File: src/rtl/mul_div_seq_pkg.sv
// Shared definitions for the multi-cycle multiply/divide sequencer:
// FSM encoding, operation codes and the default operand width.
package mul_div_seq_pkg;

  localparam int WIDTH_DEF = 32;

  typedef enum logic [1:0] {
    IDLE = 2'd0,
    RUN  = 2'd1,
    DONE = 2'd2
  } state_t;

  localparam logic OP_MUL = 1'b0;
  localparam logic OP_DIV = 1'b1;

endpackage

File: src/rtl/mul_div_seq_if.sv
// Request/result bundle between the ALU control (master) and the sequencer (slave).
// start is a request pulse, sampled only while the sequencer is in IDLE or DONE;
// there is no ready signal, the caller must hold off while busy is high.
// done is a one-cycle pulse, and the result fields hold until the next completion.
interface mul_div_seq_if #(
  parameter int WIDTH = 32
);
  logic             start;
  logic             op;
  logic [WIDTH-1:0] a;
  logic [WIDTH-1:0] b;
  logic             busy;
  logic             done;
  logic [WIDTH-1:0] result_lo;
  logic [WIDTH-1:0] result_hi;
  logic             div_by_zero;
  logic             z;

  modport master (
    output start, op, a, b,
    input  busy, done, result_lo, result_hi, div_by_zero, z
  );

  modport slave (
    input  start, op, a, b,
    output busy, done, result_lo, result_hi, div_by_zero, z
  );
endinterface

File: src/rtl/mul_div_seq_add_sub_w.sv
// Combinational WIDTH+1-bit adder/subtractor shared by the multiply and divide steps.
// sub=1 computes x - y as x + ~y + 1, so sum[WIDTH] is the borrow indicator.
module add_sub_w #(
  parameter int WIDTH = 32
) (
  input  logic [WIDTH:0] x,
  input  logic [WIDTH:0] y,
  input  logic           sub,
  output logic [WIDTH:0] sum
);

  assign sum = x + (sub ? ~y : y) + {{WIDTH{1'b0}}, sub};

endmodule

File: src/rtl/mul_div_seq.sv
// Multi-cycle unsigned shift-add multiplier and restoring divider, one bit per clock.
// Working registers work_hi/work_lo hold {P_hi,P_lo} for multiply and {R,Q} for divide.
module mul_div_seq
  import mul_div_seq_pkg::*;
#(
  parameter int WIDTH = WIDTH_DEF
) (
  input  logic           clk,
  input  logic           reset,
  mul_div_seq_if.slave   bus,
  output state_t         dbg_state
);

  localparam int CW = $clog2(WIDTH);
  localparam logic [CW-1:0] LAST = CW'(WIDTH - 1);

  state_t           state;
  logic [CW-1:0]    count;
  logic             op_r;
  logic [WIDTH-1:0] b_r;
  logic [WIDTH-1:0] work_hi;
  logic [WIDTH-1:0] work_lo;

  logic             busy_r;
  logic             done_r;
  logic [WIDTH-1:0] res_lo_r;
  logic [WIDTH-1:0] res_hi_r;
  logic             dbz_r;
  logic             z_r;

  logic [WIDTH:0]   sh;
  logic [WIDTH:0]   add_x;
  logic [WIDTH:0]   add_y;
  logic             add_sub;
  logic [WIDTH:0]   add_sum;
  logic [WIDTH-1:0] next_hi;
  logic [WIDTH-1:0] next_lo;

  always_comb begin
    sh      = {work_hi, work_lo[WIDTH-1]};
    add_x   = '0;
    add_y   = '0;
    add_sub = 1'b0;
    if (op_r == OP_DIV) begin
      add_x   = sh;
      add_y   = {1'b0, b_r};
      add_sub = 1'b1;
    end else begin
      add_x   = {1'b0, work_hi};
      add_y   = {1'b0, (work_lo[0] ? b_r : '0)};
      add_sub = 1'b0;
    end
  end

  add_sub_w #(.WIDTH(WIDTH)) u_add_sub (
    .x   (add_x),
    .y   (add_y),
    .sub (add_sub),
    .sum (add_sum)
  );

  // Multiply: the carry-out of the partial sum shifts into the MSB of P_hi.
  // Divide: a clear borrow bit means the trial subtraction fits.
  always_comb begin
    next_hi = work_hi;
    next_lo = work_lo;
    if (op_r == OP_DIV) begin
      if (!add_sum[WIDTH]) begin
        next_hi = add_sum[WIDTH-1:0];
        next_lo = {work_lo[WIDTH-2:0], 1'b1};
      end else begin
        next_hi = sh[WIDTH-1:0];
        next_lo = {work_lo[WIDTH-2:0], 1'b0};
      end
    end else begin
      next_hi = add_sum[WIDTH:1];
      next_lo = {add_sum[0], work_lo[WIDTH-1:1]};
    end
  end

  always_ff @(posedge clk) begin
    if (reset) begin
      state    <= IDLE;
      count    <= '0;
      op_r     <= OP_MUL;
      b_r      <= '0;
      work_hi  <= '0;
      work_lo  <= '0;
      busy_r   <= 1'b0;
      done_r   <= 1'b0;
      res_lo_r <= '0;
      res_hi_r <= '0;
      dbz_r    <= 1'b0;
      z_r      <= 1'b0;
    end else begin
      done_r <= 1'b0;
      case (state)
        IDLE, DONE: begin
          if (bus.start) begin
            op_r <= bus.op;
            b_r  <= bus.b;
            if (bus.op == OP_DIV && bus.b == '0) begin
              state    <= DONE;
              busy_r   <= 1'b0;
              done_r   <= 1'b1;
              res_lo_r <= '1;
              res_hi_r <= bus.a;
              dbz_r    <= 1'b1;
              z_r      <= 1'b0;
            end else begin
              state   <= RUN;
              busy_r  <= 1'b1;
              count   <= '0;
              work_hi <= '0;
              work_lo <= bus.a;
            end
          end else begin
            state  <= IDLE;
            busy_r <= 1'b0;
          end
        end
        RUN: begin
          work_hi <= next_hi;
          work_lo <= next_lo;
          if (count == LAST) begin
            state    <= DONE;
            busy_r   <= 1'b0;
            done_r   <= 1'b1;
            res_lo_r <= next_lo;
            res_hi_r <= next_hi;
            dbz_r    <= 1'b0;
            z_r      <= (next_lo == '0);
          end else begin
            count <= count + 1'b1;
          end
        end
        default: begin
          state  <= IDLE;
          busy_r <= 1'b0;
        end
      endcase
    end
  end

  assign bus.busy        = busy_r;
  assign bus.done        = done_r;
  assign bus.result_lo   = res_lo_r;
  assign bus.result_hi   = res_hi_r;
  assign bus.div_by_zero = dbz_r;
  assign bus.z           = z_r;
  assign dbg_state       = state;

endmodule
File: src/flat_wrapper.sv
// flat-port wrapper written by rule: the top's interface ports become plain ports
module mul_div_seq_flat import mul_div_seq_pkg::*;
#(
  parameter int WIDTH = WIDTH_DEF
)
  (clk, reset, dbg_state, bus_start, bus_op, bus_a, bus_b, bus_busy, bus_done, bus_result_lo, bus_result_hi, bus_div_by_zero, bus_z);
  mul_div_seq_if #(.WIDTH(WIDTH)) bus_i ();
  input  logic clk;
  input  logic reset;
  output state_t dbg_state;
  input wire logic [$bits(bus_i.start)-1:0] bus_start;
  input wire logic [$bits(bus_i.op)-1:0] bus_op;
  input wire logic [$bits(bus_i.a)-1:0] bus_a;
  input wire logic [$bits(bus_i.b)-1:0] bus_b;
  output wire logic [$bits(bus_i.busy)-1:0] bus_busy;
  output wire logic [$bits(bus_i.done)-1:0] bus_done;
  output wire logic [$bits(bus_i.result_lo)-1:0] bus_result_lo;
  output wire logic [$bits(bus_i.result_hi)-1:0] bus_result_hi;
  output wire logic [$bits(bus_i.div_by_zero)-1:0] bus_div_by_zero;
  output wire logic [$bits(bus_i.z)-1:0] bus_z;
  assign bus_i.start = bus_start;
  assign bus_i.op = bus_op;
  assign bus_i.a = bus_a;
  assign bus_i.b = bus_b;
  assign bus_busy = bus_i.busy;
  assign bus_done = bus_i.done;
  assign bus_result_lo = bus_i.result_lo;
  assign bus_result_hi = bus_i.result_hi;
  assign bus_div_by_zero = bus_i.div_by_zero;
  assign bus_z = bus_i.z;
  mul_div_seq #(.WIDTH(WIDTH)) u_core (.clk(clk), .reset(reset), .bus(bus_i), .dbg_state(dbg_state));
endmodule
File: config.mk
export PLATFORM = asap7
export DESIGN_NAME = mul_div_seq_flat
export DESIGN_NICKNAME = d
export VERILOG_FILES = /design/src/rtl/mul_div_seq_pkg.sv /design/src/rtl/mul_div_seq_if.sv /design/src/rtl/mul_div_seq_add_sub_w.sv /design/src/rtl/mul_div_seq.sv /design/src/flat_wrapper.sv
export SDC_FILE = /design/constraint.sdc
export NUM_CORES = 1
export LEC_CHECK = 0
export BUFFER_PORTS_ARGS = -buffer_cell BUFx2_ASAP7_75t_R
export CAP_MARGIN = 20
export CORE_MARGIN = 0.75
export CORE_UTILIZATION = 30
export CORNER = TC
export DETAILED_ROUTE_END_ITERATION = 7
export GPL_TIMING_DRIVEN = 0
export SETUP_SLACK_MARGIN = 10.0
export SYNTH_ARGS = -nofsm -noshare
export SYNTH_HDL_FRONTEND = slang
export SYNTH_SLANG_ARGS = --single-unit
File: constraint.sdc
# times in ps, capacitances in fF
create_clock -name clk -period 2370 [get_ports clk]
set_input_delay 355.5 -clock clk [delete_from_list [all_inputs] [get_ports clk]]
set_output_delay 355.5 -clock clk [all_outputs]
set_load 5 [all_outputs]
==> metrics, run 1 <==
RSZ-0062 raised after global routing no; final wirelength 5890 um; port buffer count 136; Bufs on Longest Clock Path 2; Total GRT Usage 9.50%; clock sink count 171; PostCTS Resize Cnt 0; CTS H-tree depth 4; Leakage 0.200 uW; Logic pwr share 31.9%; remaining global-route overflow 0; post-synthesis sequential area ratio 25.5%; Slew Limit Fails 0; Root Driver BUFx8; vias in the first global route 14160; most frequent cells in the layout BUFx2 (273), DFFHQNx1 (171), NAND2x1 (132), INVx1 (132), AO21x1 (122); PwrDens 1340 nW/um2; Int Pwr 200 uW; Mapped Area 196 um2; CTS clock-pin slew for the worst setup and hold paths 14 ps; Yosys warnings 1; Highest Signal Layer M6; Clock Power Share 35.7%; Starting Density 30.3%; Flop pwr share 32.4%; die width 27.0 um; Mapped Avg Cell Area 0.120 um2; top_reg_cell synth DFFHQNx1; DRT iter0 DRCs 290; CTS tree built; vias per cell 7.98; Post-CTS Setup Bufs 0; DRC viols 0; critical path arrival 1021 ps; IO Count 138; hold buffer count at cts 0; Rel. slew slack 71.8%; max cap viols 0; area grow syn2layout 12.8%; CP Launch Type flip-flop; TNS Setup 0 ps; Syn Nets 1696; P_sw 96.5 uW; first-pass GRT wire length 8510 um; VDD IR max 0.597 mV; Synth cell types 42; drt first pass iters 6; largest net degree at the start of global routing 17; chip height 27.0 um; total die area 732 um2; fmax 1040 MHz; Clock Skews 8.39 ps; CP Max Fanout 10; number of CTS-inserted buffers 17; Finished Layout Cells 2028; WS Path Type reg -> reg; Final min period 957 ps; final net count 1851; Routed Antenna Nets 0; GP Congestion 0.618; share of cells above drive strength 1 39.4%; ys async rst share 0%; # rows 94; commonest non-fill, non-tap cell in the layout BUFx2; core area 647 um2; nature of the critical path endpoint flip-flop; status finished clean; #FFs+latches synth 171; antenna cells 0; hold crit path type reg -> reg; Worst Tran Pin Value 90.3 ps; Final Hold Vio Count 0; sw frac 32.5%; Critical Path RT 2433 ps; via count 16189; Final Setup Violations 0; routed wl M4 587 um; Post-Place Cells 1998; M3 Wirelength 2820 um; Mapped Cells 1626; worst skew pair latency 85 ps; M2 WL 2380 um; DP HPWL 4750 um; fin crit share 40.4%; WL/cell 2.91 um
-- cells in the mapped netlist (all sizes together), types with 40 or more instances --
library cell	count	area, um2
AND2	106	9.27
AND3	105	9.19
AO21	124	10.9
AOI21	58	6.77
AOI211	71	12.4
BUF	161	12.6
DFFHQN	171	49.9
INV	134	5.89
NAND2	133	11.7
OA21	51	5.21
OA211	96	11.2
OAI21	40	4.67
OR3	105	9.33
-- power groups by stage --
stage / sequential (uW) / clock (uW) / combinational [uW]
after floorplan: 97.7 / 0 / 78.8
after global placement: 98.6 / 0 / 93.1
after detailed placement: 98.6 / 0 / 93.7
after CTS: 96.1 / 106 / 93.9
after global routing: 96.2 / 109 / 98.0
final: 96.1 / 106 / 94.6
-- layer usage --
| layer | vias to the layer above | GRT usage, % |
|---|---|---|
| M1 | 6038 | - |
| M5 | 6 | 1.54 |
| M6 | 0 | 0 |
| M3 | 1081 | 18.9 |
| M4 | 107 | 2.33 |
| M7 | - | 0 |
| M2 | 8957 | 23.2 |
-- cells by family after synthesis --
kind of cell	Yosys count	synth area share, %
simple gates	565	26.2
buf+inv	295	9.43
fa+ha+maj	21	1.48
compound gates	509	32.1
xor+xnor	65	5.32
flops	171	25.5
-- layout make-up --
type                       count  area, um2
clock inverter                 8       1.20
tap                          236       6.88
sequential                   171       49.9
timing repair buffer         136       9.91
clock buffer                  22       7.03
multi-input combinational   1160        127
fill                        3076        426
buffer                       161       12.6
inverter                     134       5.89
-- critical path, cell delays in order, from the launching register on --
cell and delay, ps:
DFFHQNx1 78, BUFx2 49, BUFx2 46, BUFx2 50
BUFx2 49, BUFx2 43, BUFx2 42, BUFx2 41
BUFx2 47, AND2x2 28, AOI21x1 12, FAx1 48
INVx1 27, FAx1 37, MAJx2 38, AO211x2 34
AOI21x1 16, AO211x2 32, AO21x2 36, XNOR2x2 44
BUFx6f 29, OR3x1 34, OA211x2 38, AOI221x1 17
-- path summary, 6_finish.rpt --
| path | start | endpoint | slack (ps) | depth (start not counted) |
|---|---|---|---|---|
| min | u_core.bus.result_hi[27] | u_core.bus.result_hi[27] | 62 | 1 |
| max reg2reg | u_core.op_r | u_core.bus.result_hi[31] | 1413 | 23 |
| min reg2reg | u_core.bus.result_hi[27] | u_core.bus.result_hi[27] | 62 | 1 |
| max | u_core.op_r | u_core.bus.result_hi[31] | 1413 | 23 |
-- through the flow --
stage	cell area (um2)	hold slack [ps]	total power (uW)	worst slack (ps)	utilization (%)
3_3_place_gp	213	62.6	192	1426	32.9
4_1_cts	221	62.7	296	1418	34.1
2_1_floorplan	196	58.8	176	1570	-
3_5_place_dp	213	61.2	192	1424	32.9
5_1_grt	221	64.1	303	1384	34.1
6_report	221	62.4	297	1413	34.1
-- flip-flops by register name, indices dropped and copies added, names as in the netlist --
signal / flops
u_core.op_r: 1
u_core.bus.result_lo: 32
u_core.count: 5
u_core.work_lo: 32
u_core.bus.div_by_zero: 1
u_core.bus.done: 1
u_core.bus.z: 1
u_core.work_hi: 32
u_core.dbg_state: 2
u_core.b_r: 32
u_core.bus.result_hi: 32
Power figures use the tool's default switching activity.
==> inputs of run 2 (changes only) <==
- ABC_AREA: default -> 1
- clock period: 2370 -> 1000 ps (I/O delays scaled with it)
==> metrics, run 2 <==
status finished clean; reg2reg start u_core.op_r; CTS H-tree depth 4; Final Setup Violations 0; Yosys warnings 1; Final Hold Vio Count 0; TNS Setup 0 ps; Rel. slew slack 67.3%; IO Count 138; via count 14465; DRT iter0 DRCs 236; Finished Layout Cells 2051; core area 624 um2; top-area cell type share of the netlist area 26.2%; XOR/XNOR Fraction of Synth Area 4.98%; hold buffer count at cts 0; Synth cell types 34; Clock Skews 10.6 ps; final net count 1877; WS Path Type reg -> reg; fmax 1230 MHz; area grow syn2layout 13.1%; #FFs+latches synth 171; antenna cells 0; most frequent cells in the layout INVx1 (230), BUFx2 (211), NAND2x1 (206); slowest CP cell DFFHQNx1; Syn Nets 1722; CP Max Fanout 10; commonest non-fill, non-tap cell in the layout INVx1; Starting Density 30.5%; Root Driver BUFx8; DRC viols 0; Final Total Pwr 693 uW; worst skew pair latency 84 ps; CP Launch Type flip-flop; final worst slack 190 ps; Routed Antenna Nets 0; Slew Limit Fails 0; Worst Tran Pin Value 105 ps; Leakage 0.188 uW; PwrDens 3230 nW/um2; total die area 711 um2; clock sink count 171; top_reg_cell synth DFFHQNx1; port buffer count 136; nature of the critical path endpoint flip-flop; r2r setup slk 190 ps; Yosys top cell by area DFFHQNx1; dpl ws 204 ps; complex-gate fraction of the synthesized area 33.3%; drt first pass iters 3; Mapped Avg Cell Area 0.115 um2; Total GRT Usage 8.48%; worst hold endpoint u_core.b_r[31]; CP max stage delay 78 ps; RSZ-0062 raised after global routing no; VDD IR max 2.12 mV; PostCTS Resize Cnt 0; die width 26.7 um; CTS clock-pin slew for the worst setup and hold paths 13 ps; Worst R2R Path Depth 23; simple-gate area share of the yosys netlist 25.2%; Bufs on Longest Clock Path 2; synth top area cells DFFHQNx1 (26%), NAND2x1 (9.5%), OAI21x1 (9.3%), AOI21x1 (8.7%), NOR2x1 (7.8%); vias per cell 7.05; vias in the first global route 13142; final wirelength 4990 um; Mapped Area 190 um2; worst hold start u_core.b_r[31]; reg-to-reg endpoint u_core.work_hi[24]; Critical Path RT 1063 ps; Hold Path Depth 1; Mapped Cells 1652; DP HPWL 4180 um; post-synthesis sequential area ratio 26.2%; commonest cells in the netlist INVx1 (230), NAND2x1 (206), DFFHQNx1 (171); Final min period 810 ps; number of CTS-inserted buffers 17; remaining global-route overflow 0; GP Congestion 0.562; hold crit path type reg -> reg; adder-cell share of the synthesized area 0.215%; max cap viols 0; largest family of logic cells by synthesized area compound AO/OA/AOI/OAI gates; cell chain of the critical path BUFx12f, BUFx12f, BUFx12f, BUFx2, BUFx2, BUFx2, BUFx2, NOR2x1, AO21x1, FAx1, INVx1, FAx1, AOI21x1, OAI21x1, NOR3x1, OAI21x1, AOI21x1, NOR2x1, XNOR2x2, BUFx4f, NOR2x1, OAI21x1, AOI21x1; first-pass GRT wire length 7390 um; Crit path top cell by count BUFx2; largest net degree at the start of global routing 17; CTS tree built; chip height 26.7 um; share of cells above drive strength 1 29.4%; WL/cell 2.43 um; most common cell in the synthesized netlist INVx1; # rows 92; Post-CTS Setup Bufs 0; fin crit share 81.0%; critical path arrival 873 ps; Post-Place Cells 2019; Hold Worst Slack 58.6 ps; ys async rst share 0%
run 2: final cells by class:
type,count,area [um2]
fill,2978,409
multi-input combinational,1152,121
sequential,171,49.9
inverter,232,10.2
timing repair buffer,136,9.91
buffer,97,8.81
tap,231,6.74
clock buffer,21,6.37
clock inverter,11,1.78
run 2: worst max-delay path, delay by kind of cell, from the launching register on:
kind	cells	cell delay, ps
AO/OA/AOI/OAI	7	148
XOR/XNOR	1	49
adder cells (fa/ha/maj)	2	83
buffers and inverters	9	313
flip-flops	1	78
AND/OR/NAND/NOR	4	89
run 2: how the worst max path moves through the flow:
stage | startpoint | to | slack (ps) | cells past startpoint
global route | u_core.op_r | u_core.work_hi[19] | 165 | 23
finish | u_core.op_r | u_core.work_hi[24] | 190 | 23
detailed placement | u_core.op_r | u_core.bus.result_hi[24] | 204 | 23
global placement | u_core.op_r | u_core.bus.result_hi[24] | 207 | 23
CTS | u_core.op_r | u_core.work_hi[19] | 197 | 23
floorplan | u_core.op_r | u_core.work_hi[24] | 322 | 23
run 2: routing by layer:
layer / up-vias / wire length [um] / GRT usage [%]
M1: 5676 / - / -
M2: 7992 / 2110 / 20.9
M3: 730 / 2340 / 16.6
M4: 67 / 461 / 2.52
M5: 0 / 75 / 1.27
M6: 0 / 0 / 0
M7: - / 0 / 0
run 2: cell families (layout without fill, tap and decap cells):
logic type | count (synthesis) | in the layout
AND/OR/NAND/NOR | 530 | 530
adder cells (fa/ha/maj) | 2 | 2
XOR/XNOR | 59 | 59
flip-flops | 171 | 171
buffers and inverters | 329 | 497
AO/OA/AOI/OAI | 561 | 561
run 2: where the power goes:
group          leakage [uW]  switching [uW]  internal, uW  total [uW]
Sequential           0.0380            11.4           219         230
Clock                0.0115            97.2           143         240
Combinational         0.139             133          90.0         223
Total                 0.188             242           451         693
run 2: through the flow:
step | instance area, um2 | utilization (%)
floorplan | 190 | -
global placement | 207 | 33.1
detailed placement | 207 | 33.1
CTS | 215 | 34.4
global route | 215 | 34.4
finish | 215 | 34.4
